## config.mk

```make
export PLATFORM = asap7
export DESIGN_NAME = input_controller
export DESIGN_NICKNAME = d
export VERILOG_FILES = /design/src/rtl/input_controller_pkg.sv /design/src/rtl/input_controller_button_encoder.sv /design/src/rtl/input_controller.sv
export SDC_FILE = /design/constraint.sdc
export NUM_CORES = 1
export LEC_CHECK = 0
export ABC_AREA = 1
export BUFFER_PORTS_ARGS = -buffer_cell BUFx4_ASAP7_75t_R
export CAP_MARGIN = 0
export CELL_PAD_IN_SITES_DETAIL_PLACEMENT = 0
export CELL_PAD_IN_SITES_GLOBAL_PLACEMENT = 1
export CORE_MARGIN = 1.2
export CORE_UTILIZATION = 53
export CORNER = TC
export CTS_CLUSTER_DIAMETER = 25
export CTS_CLUSTER_SIZE = 25
export DETAILED_ROUTE_END_ITERATION = 8
export PLACE_DENSITY_LB_ADDON = 0.08
export SYNTH_ARGS = -nofsm -noshare
export SYNTH_HDL_FRONTEND = slang
export SYNTH_SLANG_ARGS = --single-unit
```

## constraint.sdc

```tcl
# times in ps, capacitances in fF
create_clock -name clk -period 665 [get_ports clk]
set_input_delay 66.5 -clock clk [delete_from_list [all_inputs] [get_ports clk]]
set_output_delay 66.5 -clock clk [all_outputs]
set_load 1 [all_outputs]
```

## src/rtl/input_controller_pkg.sv

```systemverilog
// Shared button codes, button bit positions and poll FSM states for the
// pad input controller and the grid controller that consumes its codes.
package input_controller_pkg;

  typedef enum logic [2:0] {
    ST_IDLE   = 3'd0,
    ST_LATCH  = 3'd1,
    ST_CLK_HI = 3'd2,
    ST_CLK_LO = 3'd3,
    ST_DONE   = 3'd4
  } state_e;

  localparam logic [3:0] BTN_AIR    = 4'b0000;
  localparam logic [3:0] BTN_A      = 4'b0001;
  localparam logic [3:0] BTN_B      = 4'b0010;
  localparam logic [3:0] BTN_SELECT = 4'b0011;
  localparam logic [3:0] BTN_START  = 4'b0100;
  localparam logic [3:0] BTN_UP     = 4'b0101;
  localparam logic [3:0] BTN_DOWN   = 4'b0110;
  localparam logic [3:0] BTN_LEFT   = 4'b0111;
  localparam logic [3:0] BTN_RIGHT  = 4'b1000;

  localparam int BIT_A      = 0;
  localparam int BIT_B      = 1;
  localparam int BIT_SELECT = 2;
  localparam int BIT_START  = 3;
  localparam int BIT_UP     = 4;
  localparam int BIT_DOWN   = 5;
  localparam int BIT_LEFT   = 6;
  localparam int BIT_RIGHT  = 7;

endpackage

```

## src/rtl/input_controller_button_encoder.sv

```systemverilog
// Combinational priority encoder from the pressed-button byte to the
// 4-bit code understood by the grid controller.
module input_controller_button_encoder
  import input_controller_pkg::*;
(
  input  logic [7:0] buttons,
  output logic [3:0] code
);

  // Start outranks movement; Left deliberately wins over Right.
  always_comb begin
    code = BTN_AIR;
    if (buttons[BIT_START])       code = BTN_START;
    else if (buttons[BIT_LEFT])   code = BTN_LEFT;
    else if (buttons[BIT_RIGHT])  code = BTN_RIGHT;
    else if (buttons[BIT_DOWN])   code = BTN_DOWN;
    else if (buttons[BIT_UP])     code = BTN_UP;
    else if (buttons[BIT_A])      code = BTN_A;
    else if (buttons[BIT_B])      code = BTN_B;
    else if (buttons[BIT_SELECT]) code = BTN_SELECT;
  end

endmodule

```

## src/rtl/input_controller.sv

```systemverilog
// NES pad poller: periodically latches and shifts in the 8 buttons,
// debounces over two identical frames and publishes an encoded button code.
module input_controller
  import input_controller_pkg::*;
#(
  parameter int CLK_DIV       = 300,
  parameter int POLL_INTERVAL = 833333
) (
  input  logic       clk,
  input  logic       reset,
  input  logic       nes_data,
  output logic       nes_latch,
  output logic       nes_clk,
  output logic [7:0] buttons,
  output logic [3:0] controller_out,
  output logic       frame_done
);

  localparam int POLL_W  = (POLL_INTERVAL > 1) ? $clog2(POLL_INTERVAL) : 1;
  localparam int PHASE_W = (2 * CLK_DIV > 1) ? $clog2(2 * CLK_DIV) : 1;

  localparam logic [POLL_W-1:0]  POLL_LAST  = POLL_W'(POLL_INTERVAL - 1);
  localparam logic [PHASE_W-1:0] LATCH_LAST = PHASE_W'(2 * CLK_DIV - 1);
  localparam logic [PHASE_W-1:0] HALF_LAST  = PHASE_W'(CLK_DIV - 1);

  state_e             state_q, state_d;
  logic [POLL_W-1:0]  poll_q, poll_d;
  logic [PHASE_W-1:0] phase_q, phase_d;
  logic [2:0]         index_q, index_d;
  logic [7:0]         shift_q, shift_d;
  logic [7:0]         prev_q, prev_d;
  logic [7:0]         buttons_q, buttons_d;
  logic [3:0]         code_q, code_d;
  logic               nes_latch_q, nes_latch_d;
  logic               nes_clk_q, nes_clk_d;
  logic               frame_done_q, frame_done_d;
  logic [3:0]         enc_code;

  input_controller_button_encoder u_encoder (
    .buttons (shift_q),
    .code    (enc_code)
  );

  // The poll counter never stops, so frame starts stay on a fixed grid.
  always_comb begin
    state_d   = state_q;
    poll_d    = (poll_q == POLL_LAST) ? '0 : poll_q + 1'b1;
    phase_d   = phase_q;
    index_d   = index_q;
    shift_d   = shift_q;
    prev_d    = prev_q;
    buttons_d = buttons_q;
    code_d    = code_q;

    case (state_q)
      ST_IDLE: begin
        if (poll_q == POLL_LAST) begin
          state_d = ST_LATCH;
          phase_d = '0;
        end
      end
      ST_LATCH: begin
        if (phase_q == LATCH_LAST) begin
          shift_d[0] = ~nes_data;
          index_d    = 3'd1;
          phase_d    = '0;
          state_d    = ST_CLK_HI;
        end else begin
          phase_d = phase_q + 1'b1;
        end
      end
      ST_CLK_HI: begin
        if (phase_q == HALF_LAST) begin
          phase_d = '0;
          state_d = ST_CLK_LO;
        end else begin
          phase_d = phase_q + 1'b1;
        end
      end
      ST_CLK_LO: begin
        if (phase_q == HALF_LAST) begin
          shift_d[index_q] = ~nes_data;
          phase_d          = '0;
          if (index_q == 3'd7) begin
            state_d = ST_DONE;
          end else begin
            index_d = index_q + 3'd1;
            state_d = ST_CLK_HI;
          end
        end else begin
          phase_d = phase_q + 1'b1;
        end
      end
      ST_DONE: begin
        // Commit only when this frame matches the previous raw frame.
        if (shift_q == prev_q) begin
          buttons_d = shift_q;
          code_d    = enc_code;
        end
        prev_d  = shift_q;
        index_d = 3'd0;
        state_d = ST_IDLE;
      end
      default: state_d = ST_IDLE;
    endcase

    nes_latch_d  = (state_d == ST_LATCH);
    nes_clk_d    = (state_d == ST_CLK_HI);
    frame_done_d = (state_d == ST_DONE);
  end

  always_ff @(posedge clk) begin
    if (!reset) begin
      state_q      <= ST_IDLE;
      poll_q       <= '0;
      phase_q      <= '0;
      index_q      <= '0;
      shift_q      <= '0;
      prev_q       <= '0;
      buttons_q    <= '0;
      code_q       <= BTN_AIR;
      nes_latch_q  <= 1'b0;
      nes_clk_q    <= 1'b0;
      frame_done_q <= 1'b0;
    end else begin
      state_q      <= state_d;
      poll_q       <= poll_d;
      phase_q      <= phase_d;
      index_q      <= index_d;
      shift_q      <= shift_d;
      prev_q       <= prev_d;
      buttons_q    <= buttons_d;
      code_q       <= code_d;
      nes_latch_q  <= nes_latch_d;
      nes_clk_q    <= nes_clk_d;
      frame_done_q <= frame_done_d;
    end
  end

  assign nes_latch      = nes_latch_q;
  assign nes_clk        = nes_clk_q;
  assign buttons        = buttons_q;
  assign controller_out = code_q;
  assign frame_done     = frame_done_q;

endmodule

```

==> results of run 1 <==
final cells by class:
class	count	area (um2)	share of cell area, %
inverter	79	3.718	5.891
clock inverter	2	0.1750	0.2772
timing repair buffer	18	1.823	2.888
tap	76	2.216	3.511
multi-input combinational	313	34.38	54.47
sequential	66	19.25	30.49
clock buffer	14	1.560	2.472
cells in the mapped netlist:
cell	number
AO21x1	20
AOI211x1	2
NOR3x1	3
DFFHQNx1	66
AND4x1	5
BUFx3	5
XNOR2x2	5
BUFx2	6
OR2x2	3
INVx2	11
OR4x1	2
INVx1	65
NAND2x2	4
XNOR2x1	1
XOR2x2	8
BUFx6f	2
INVx4	1
NAND3x1	27
NOR2x1	49
BUFx4f	2
AOI22x1	2
OA21x2	20
AOI21x1	48
NOR3x2	1
INVx3	2
NOR2x2	6
OAI21x1	24
NAND2x1	42
AND3x1	27
NAND3x2	1
AND2x2	13
sequential cells by signal, summed over array words and instances (netlist names):
register        flops
poll_q             20
prev_q              8
index_q             3
phase_q            10
state_q             3
nes_latch           1
shift_q             8
nes_clk             1
buttons             8
controller_out      4
layer usage:
metal	global-route usage, %	routed length (um)	up-vias
M7	0	0	-
M6	0	0	0
M5	1.925	16	0
M4	2.467	53	20
M3	14.29	454	86
M2	17.02	407	1988
M1	-	-	1545
critical path, cell delays in order, from the launching register on:
cell and delay, ps:
DFFHQNx1 81, INVx3 41, AND3x1 71, AND3x1 41, NAND2x1 14, NOR2x2 44
INVx2 29, NAND2x1 19, AOI21x1 11
placed cells by master, fill, tap and decap left out:
cell type  netlist  layout
NAND2x2          4       4
NAND3x2          1       1
INVx4            1       1
NOR3x2           1       1
BUFx2            6      11
OR4x1            2       2
BUFx10           0       1
BUFx4            0      17
OA21x2          20      20
INVx2           11      11
NOR3x1           3       3
BUFx3            5       1
OAI21x1         24      24
INVx5            0       1
XNOR2x1          1       1
AO21x1          20      20
BUFx4f           2       1
NOR2x1          49      49
INVx3            2       3
NAND2x1         42      42
AOI21x1         48      48
NAND3x1         27      27
INVx1           65      65
NOR2x2           6       6
AND3x1          27      27
OR2x2            3       3
AOI211x1         2       2
XNOR2x2          5       5
AOI22x1          2       2
AND2x2          13      13
XOR2x2           8       8
DFFHQNx1        66      66
BUFx24           0       1
AND4x1           5       5
logic make-up after synthesis:
logic type,Yosys count
and+or+nand+nor,183
AOI/OAI and AO/OA,116
buffers and inverters,94
DFF,66
xor gates and xnor gates,14
metrics by stage:
stage	hold WS, ps	std cells	utilization [%]	total power, mW
2_1_floorplan	54.52	473	-	0.1281
3_3_place_gp	55.69	552	57.11	0.1288
3_5_place_dp	56.33	552	57.11	0.1288
4_1_cts	29.98	568	58.72	0.2106
5_1_grt	25.26	568	58.72	0.2149
6_report	33.29	568	58.72	0.2096
worst paths after layout:
| path | to | cells past startpoint |
|---|---|---|
| worst min-delay path | shift_q[7] | 3 |
| worst max register to register | controller_out[2] | 8 |
| worst min register to register | prev_q[1] | 1 |
| worst max-delay path | controller_out[2] | 8 |
power by group:
part           switching [mW]  leakage [nW]  internal (mW)  total (mW)
Combinational         0.00445          42.5        0.00165     0.00614
Clock                  0.0444          2.11         0.0418      0.0862
Sequential           0.000443          14.4          0.117       0.117
==> metrics.txt, run 1 <==
synthesis-to-finish area growth 7.446%; Final Cell Area 63.12 um2; largest net degree at the start of global routing 22; htree depth 3; Skew-Pair Late Insertion Delay 65 ps; Via Count 3639; R2R setup slack 308 ps; crit path launch type flip-flop; # Max-Cap Violations 0; reg2reg start state_q[2]; status complete, no violations; Setup Skew 6.019 ps; post-route setup TNS 0 ps; Synth Register Bits 66; Antenna Nets Post-Route 0; Worst slew margin 40.09%; Worst VDD drop 1.373 mV; pre-CTS WS 308.3 ps; Worst setup EP type flip-flop; worst setup margin 307.6 ps; Hold Path Class in2reg; simple-gate share of the synthesized area 32.84%; Avg Cell Area, Syn 0.1242 um2; Mapped Area 58.74 um2; largest cells by area after synthesis DFFHQNx1, AOI21x1, NAND3x1, NOR2x1, NAND2x1; post-synthesis compound-gate area fraction 21.84%; CTS Buffer Depth 2; setup violators final 0; Cells after Synth 473; Synth top area share 32.76%; vias in the first global route 3524; Pwr Density 3321 nW/um2; DP Area 61.38 um2; Worst Setup SP state_q[2]; Final Hold Fails 0; Clock Pin Slew Worst Setup and Hold Paths 34 ps; RSZ-0062 raised after global routing false; final worst path period share 53.74%; Initial DRC Count 52; adder-cell share of the synthesized area 0%; CTS buffer count 9; Fill cells 595; largest family of logic cells by synthesized area simple AND/OR/NAND/NOR gates; Fmax 2798 MHz; Slew Viols, Final 0; yosys warns 1; die area 167.1 um2; Initial Util 54.65%; core area 107.5 um2; xor/xnor cell area share of the yosys netlist 3.847%; number of clock sinks 66; number of distinct library cells after synthesis 31; Routed WL 931 um; CTS tree done; first-pass GRT wire length 1.588 mm; root buf cell BUFx2; gpl congestion 0.5433; post-layout min period 357.4 ps; sequential cell area fraction in the yosys report 32.76%; Core Rows 38; min-delay src nes_data; Worst-Margin Slew 191.7 ps; Worst Path Required 727 ps; cell taking the most area after synthesis DFFHQNx1; cts-stage hold buffer count 0; Post-CTS Setup Inserts 0; Syn Nets 476; die width 12.93 um; Vert. Die Dim 12.93 um; routed len/inst 1.639 um; Layout Nets 490; fraction of layout cells with a size suffix above 1 22.15%; IO Port Bufs 17; First-pass DRT Iterations 3; drt drc 0; Critical Path Fanout Max 18; Inserted Diodes 0; post_cts resized 0; Total GRT Usage 7.312%; grt ovf 0; I/O pin count 18; DP HPWL 697.9 um; Worst Path Arrival 420 ps; static leakage 59.10 nW; Setup CP Type reg2reg; Via density 6.407
No activity file was read; power rests on OpenSTA's default activity.
==> run 2, diff against run 1 <==
- CORE_UTILIZATION: 53 -> 45
- clock period: 665 -> 300 ps (I/O delays scaled with it)
==> metrics.txt, run 2 (synthesis results as in run 1) <==
status complete, no violations; Critical Path Fanout Max 10; # Max-Cap Violations 0; Layout Nets 509; fraction of layout cells with a size suffix above 1 25.05%; synthesis-to-finish area growth 10.90%; I/O pin count 18; Largest regs poll_q: 20 flops, phase_q: 10 flops; drt drc 0; Vert. Die Dim 13.83 um; Total GRT Usage 6.691%; CTS tree done; Initial Util 46.79%; power share of the sequential group 55.0%; Power, Total 473.8 uW; Via Count 3672; number of clock sinks 66; Clock Pin Slew Worst Setup and Hold Paths 21 ps; final worst path period share 93.46%; Inserted Diodes 0; IO Port Bufs 17; Worst-Margin Slew 127.5 ps; length in cells of the worst reg-to-reg path 8; max reg flops 20; Setup Skew 4.304 ps; Comb power frac 3.3%; htree depth 3; sw power 102.6 uW; commonest non-fill, non-tap cells in the layout DFFHQNx1, INVx1, NOR2x1, AOI21x1, NAND2x1; DP HPWL 755.1 um; Clk pwr share 41.6%; post-route setup TNS 0 ps; setup violators final 0; Multi-input gate area 34.38 um2; Post-CTS Setup Inserts 0; first-pass GRT wire length 1.638 mm; Sw Share 21.66%; RSZ-0062 raised after global routing false; Skew-Pair Late Insertion Delay 63 ps; root buf cell BUFx4; WL M2 452 um; grt ovf 0; First-pass DRT Iterations 3; core area 125.5 um2; die width 13.83 um; worst setup margin 19.61 ps; CTS buffer count 9; post_cts resized 0; Worst setup EP type flip-flop; CTS Buffer Depth 2; Hold Path Class in2reg; Routed WL 990 um; Slew Viols, Final 0; Fmax 3566 MHz; Antenna Nets Post-Route 0; vias in the first global route 3500; Setup CP Type reg2reg; Routed M4 length 37 um; static leakage 62.90 nW; Worst Path Required 348 ps; hold depth 4; worst hold slack 18.77 ps; Worst Path Arrival 328 ps; Via density 6.192; crit path launch type flip-flop; commonest non-fill, non-tap cell in the layout DFFHQNx1; Final Hold Fails 0; gpl congestion 0.5278; routed len/inst 1.669 um; Worst slew margin 60.17%; R2R setup slack 20 ps; register area 19.25 um2; Initial DRC Count 45; internal power 371.1 uW; largest net degree at the start of global routing 21; M3 WL post-DR 475 um; Core Rows 41; cts-stage hold buffer count 0; Fill cells 697; post-layout min period 280.4 ps; Top reg by flops poll_q; die area 191.1 um2; Pwr Density 7273 nW/um2; Worst VDD drop 2.282 mV; pre-CTS WS 18.89 ps
[run 2: cell types whose count changed in the layout (fill, tap and decap cells not counted), sizes merged]
cell and delta:
BUF +21, INV -2
[run 2: per-stage QoR]
step	instances	utilization [%]	area, um2
after floorplan	473	-	58.74
after global placement	576	50.38	63.25
after detailed placement	576	50.38	63.25
after CTS	592	51.84	65.07
after global routing	593	51.89	65.14
final	593	51.89	65.14
[run 2: critical path: stages, from the launching register on]
cell	delay, ps
DFFHQNx1	69
NOR2x2	29
NAND2x2	18
NOR2x1	16
AOI21x1	36
NOR2x2	45
AOI21x1	24
NAND2x1	12
AOI21x1	14
[run 2: routing by layer]
layer	global-route usage, %	vias to the layer above	part of all wire [%]
M1	-	1583	-
M2	15.52	1983	46
M3	12.86	89	48
M4	1.888	17	3.7
M5	2.401	0	2.4
M6	0	0	0
M7	0	-	0
[run 2: cell type report]
cell class	instances	share of cell area (%)
Sequential cell	66	29.54
Multi-Input combinational cell	313	52.78
Clock buffer	16	2.798
Tap cell	82	3.671
Timing Repair Buffer	37	5.506
Inverter	79	5.707
[run 2: path summary, 6_finish.rpt]
check                                  end       start
worst max-delay path            phase_q[9]  phase_q[0]
worst min register to register   prev_q[1]   prev_q[1]
worst max register to register  phase_q[9]  phase_q[0]
worst min-delay path            shift_q[7]    nes_data
[run 2: power by group through the flow]
stage                     logic [mW]  registers (mW)  clock network [mW]
after floorplan               0.0121           0.272                   0
after CTS                     0.0157           0.261               0.201
after detailed placement      0.0157           0.272                   0
after global placement        0.0156           0.272                   0
after global routing          0.0166           0.260               0.211
final                         0.0158           0.261               0.197
==> run 3, diff against run 2 <==
- CORE_UTILIZATION: 45 -> 46
- CTS_BUF_LIST: unset -> BUFx2_ASAP7_75t_R
==> metrics.txt, run 3 (synthesis results as in run 1) <==
status complete, no violations; Worst Path Required 351 ps; Hold Path Class in2reg; Initial DRC Count 35; Total GRT Usage 6.816%; crit path launch type flip-flop; WL M2 457 um; Final Hold Fails 0; DP Area 63.42 um2; Worst slew margin 48.32%; RSZ-0062 raised after global routing false; Worst Path Arrival 336 ps; Post-CTS Setup Inserts 0; Routed M4 length 36 um; Via density 6.266; Antenna Nets Post-Route 0; setup violators final 0; R2R setup slack 15 ps; vias in the first global route 3558; worst hold slack 9.669 ps; DP Cell Count 578; slowest CP cell DFFHQNx1; length in cells of the worst reg-to-reg path 8; DP HPWL 750.8 um; RR Endpoint phase_q[9]; drt drc 0; CTS buffer count 9; CP max stage delay 72 ps; Layout Utilization 52.01%; grt ovf 0; Hold Path Sink shift_q[7]; max reg flops 20; reg2reg start phase_q[0]; cell family with most CP delay simple AND/OR/NAND/NOR gates; Worst-Margin Slew 165.4 ps; commonest non-fill, non-tap cell in the layout DFFHQNx1; Setup CP Type reg2reg; CTS Buffer Depth 2; Top reg by flops poll_q; post-route setup TNS 0 ps; Vert. Die Dim 13.70 um; Setup Skew 6.491 ps; gpl congestion 0.5389; static leakage 62.01 nW; Worst setup EP type flip-flop; largest net degree at the start of global routing 21; synthesis-to-finish area growth 10.08%; first-pass GRT wire length 1.672 mm; Initial Util 47.24%; htree depth 3; IO Port Bufs 17; crit path buf inv count 0; Routed WL 998 um; die area 187.7 um2; Via Count 3728; post_cts resized 0; Final Non-Filler Cells 595; Slew Viols, Final 0; commonest non-fill, non-tap cells in the layout DFFHQNx1, INVx1, NOR2x1, AOI21x1, NAND2x1; number of clock sinks 66; root buf cell BUFx2; CTS tree done; Largest regs poll_q: 20 flops, phase_q: 10 flops; # Max-Cap Violations 0; post-layout min period 285.3 ps; Core Rows 41; Layout Nets 511; M3 WL post-DR 478 um; most used cell, CP AOI21x1; core area 124.3 um2; fraction of layout cells with a size suffix above 1 25.34%; Worst VDD drop 3.834 mV; Critical Path Fanout Max 10; Pwr Density 6420 nW/um2; die width 13.70 um; Clock Pin Slew Worst Setup and Hold Paths 34 ps; Skew-Pair Late Insertion Delay 66 ps; Final Cell Area 64.66 um2; hold depth 4; critical path cell sequence NOR2x2 -> NAND2x2 -> NOR2x1 -> AOI21x1 -> NOR2x2 -> AOI21x1 -> NAND2x1 -> AOI21x1; final worst path period share 95.12%; First-pass DRT Iterations 3; Fill cells 682; min-delay src nes_data; Inserted Diodes 0; Fmax 3505 MHz; routed len/inst 1.677 um; I/O pin count 18
## run 3: per-layer routing
metal / track usage (%) / vias up / share of wire [%]
M1: - / 1588 / -
M2: 16.19 / 2027 / 46
M3: 12.97 / 90 / 48
M4: 1.594 / 23 / 3.6
M5: 2.522 / 0 / 2.5
M6: 0 / 0 / 0
M7: 0 / - / 0
## run 3: area by class of cell
cell class,count,area (um2),area share [%]
Sequential cell,66,19.25,29.76
Tap cell,82,2.391,3.698
Clock inverter,5,0.3645,0.5637
Clock buffer,11,0.8019,1.240
Multi-Input combinational cell,313,34.38,53.17
Timing Repair Buffer,39,3.762,5.817
Inverter,79,3.718,5.750
## run 3: worst min-delay path: stages
cell and delay, ps:
BUFx2 13, BUFx4 24, NAND3x1 10, AND3x1 16
## run 3: how the worst max path moves through the flow
stage / from / end / slack [ps] / cells past startpoint
after floorplan: phase_q[7] / phase_q[6] / 33 / 8
after global placement: phase_q[0] / phase_q[9] / 23 / 8
after detailed placement: phase_q[0] / phase_q[6] / 17 / 8
after CTS: phase_q[0] / phase_q[6] / 13 / 8
after global routing: phase_q[0] / phase_q[8] / 0.3 / 8
final: phase_q[0] / phase_q[9] / 15 / 8
## run 3: report_power, final
part           leakage, nW  total [mW]  switching [mW]  internal [mW]
sequential            14.4       0.260        0.000800          0.259
combinational         46.4      0.0164          0.0107        0.00560
clock                 1.13       0.139          0.0963         0.0426
## run 3: per-stage QoR
| step | setup WS (ps) | total power [mW] |
|---|---|---|
| 5_1_grt | 0.3230 | 0.4287 |
| 3_5_place_dp | 17.21 | 0.2879 |
| 6_report | 14.65 | 0.4151 |
| 3_3_place_gp | 23.12 | 0.2878 |
| 2_1_floorplan | 33.22 | 0.2838 |
| 4_1_cts | 12.93 | 0.4199 |
## run 3: what timing repair did
action / CTS / global route
endpoints found under the setup margin: 0 / 0
hold buffers: 1 / 0
hold endpoints to repair: 1 / 0
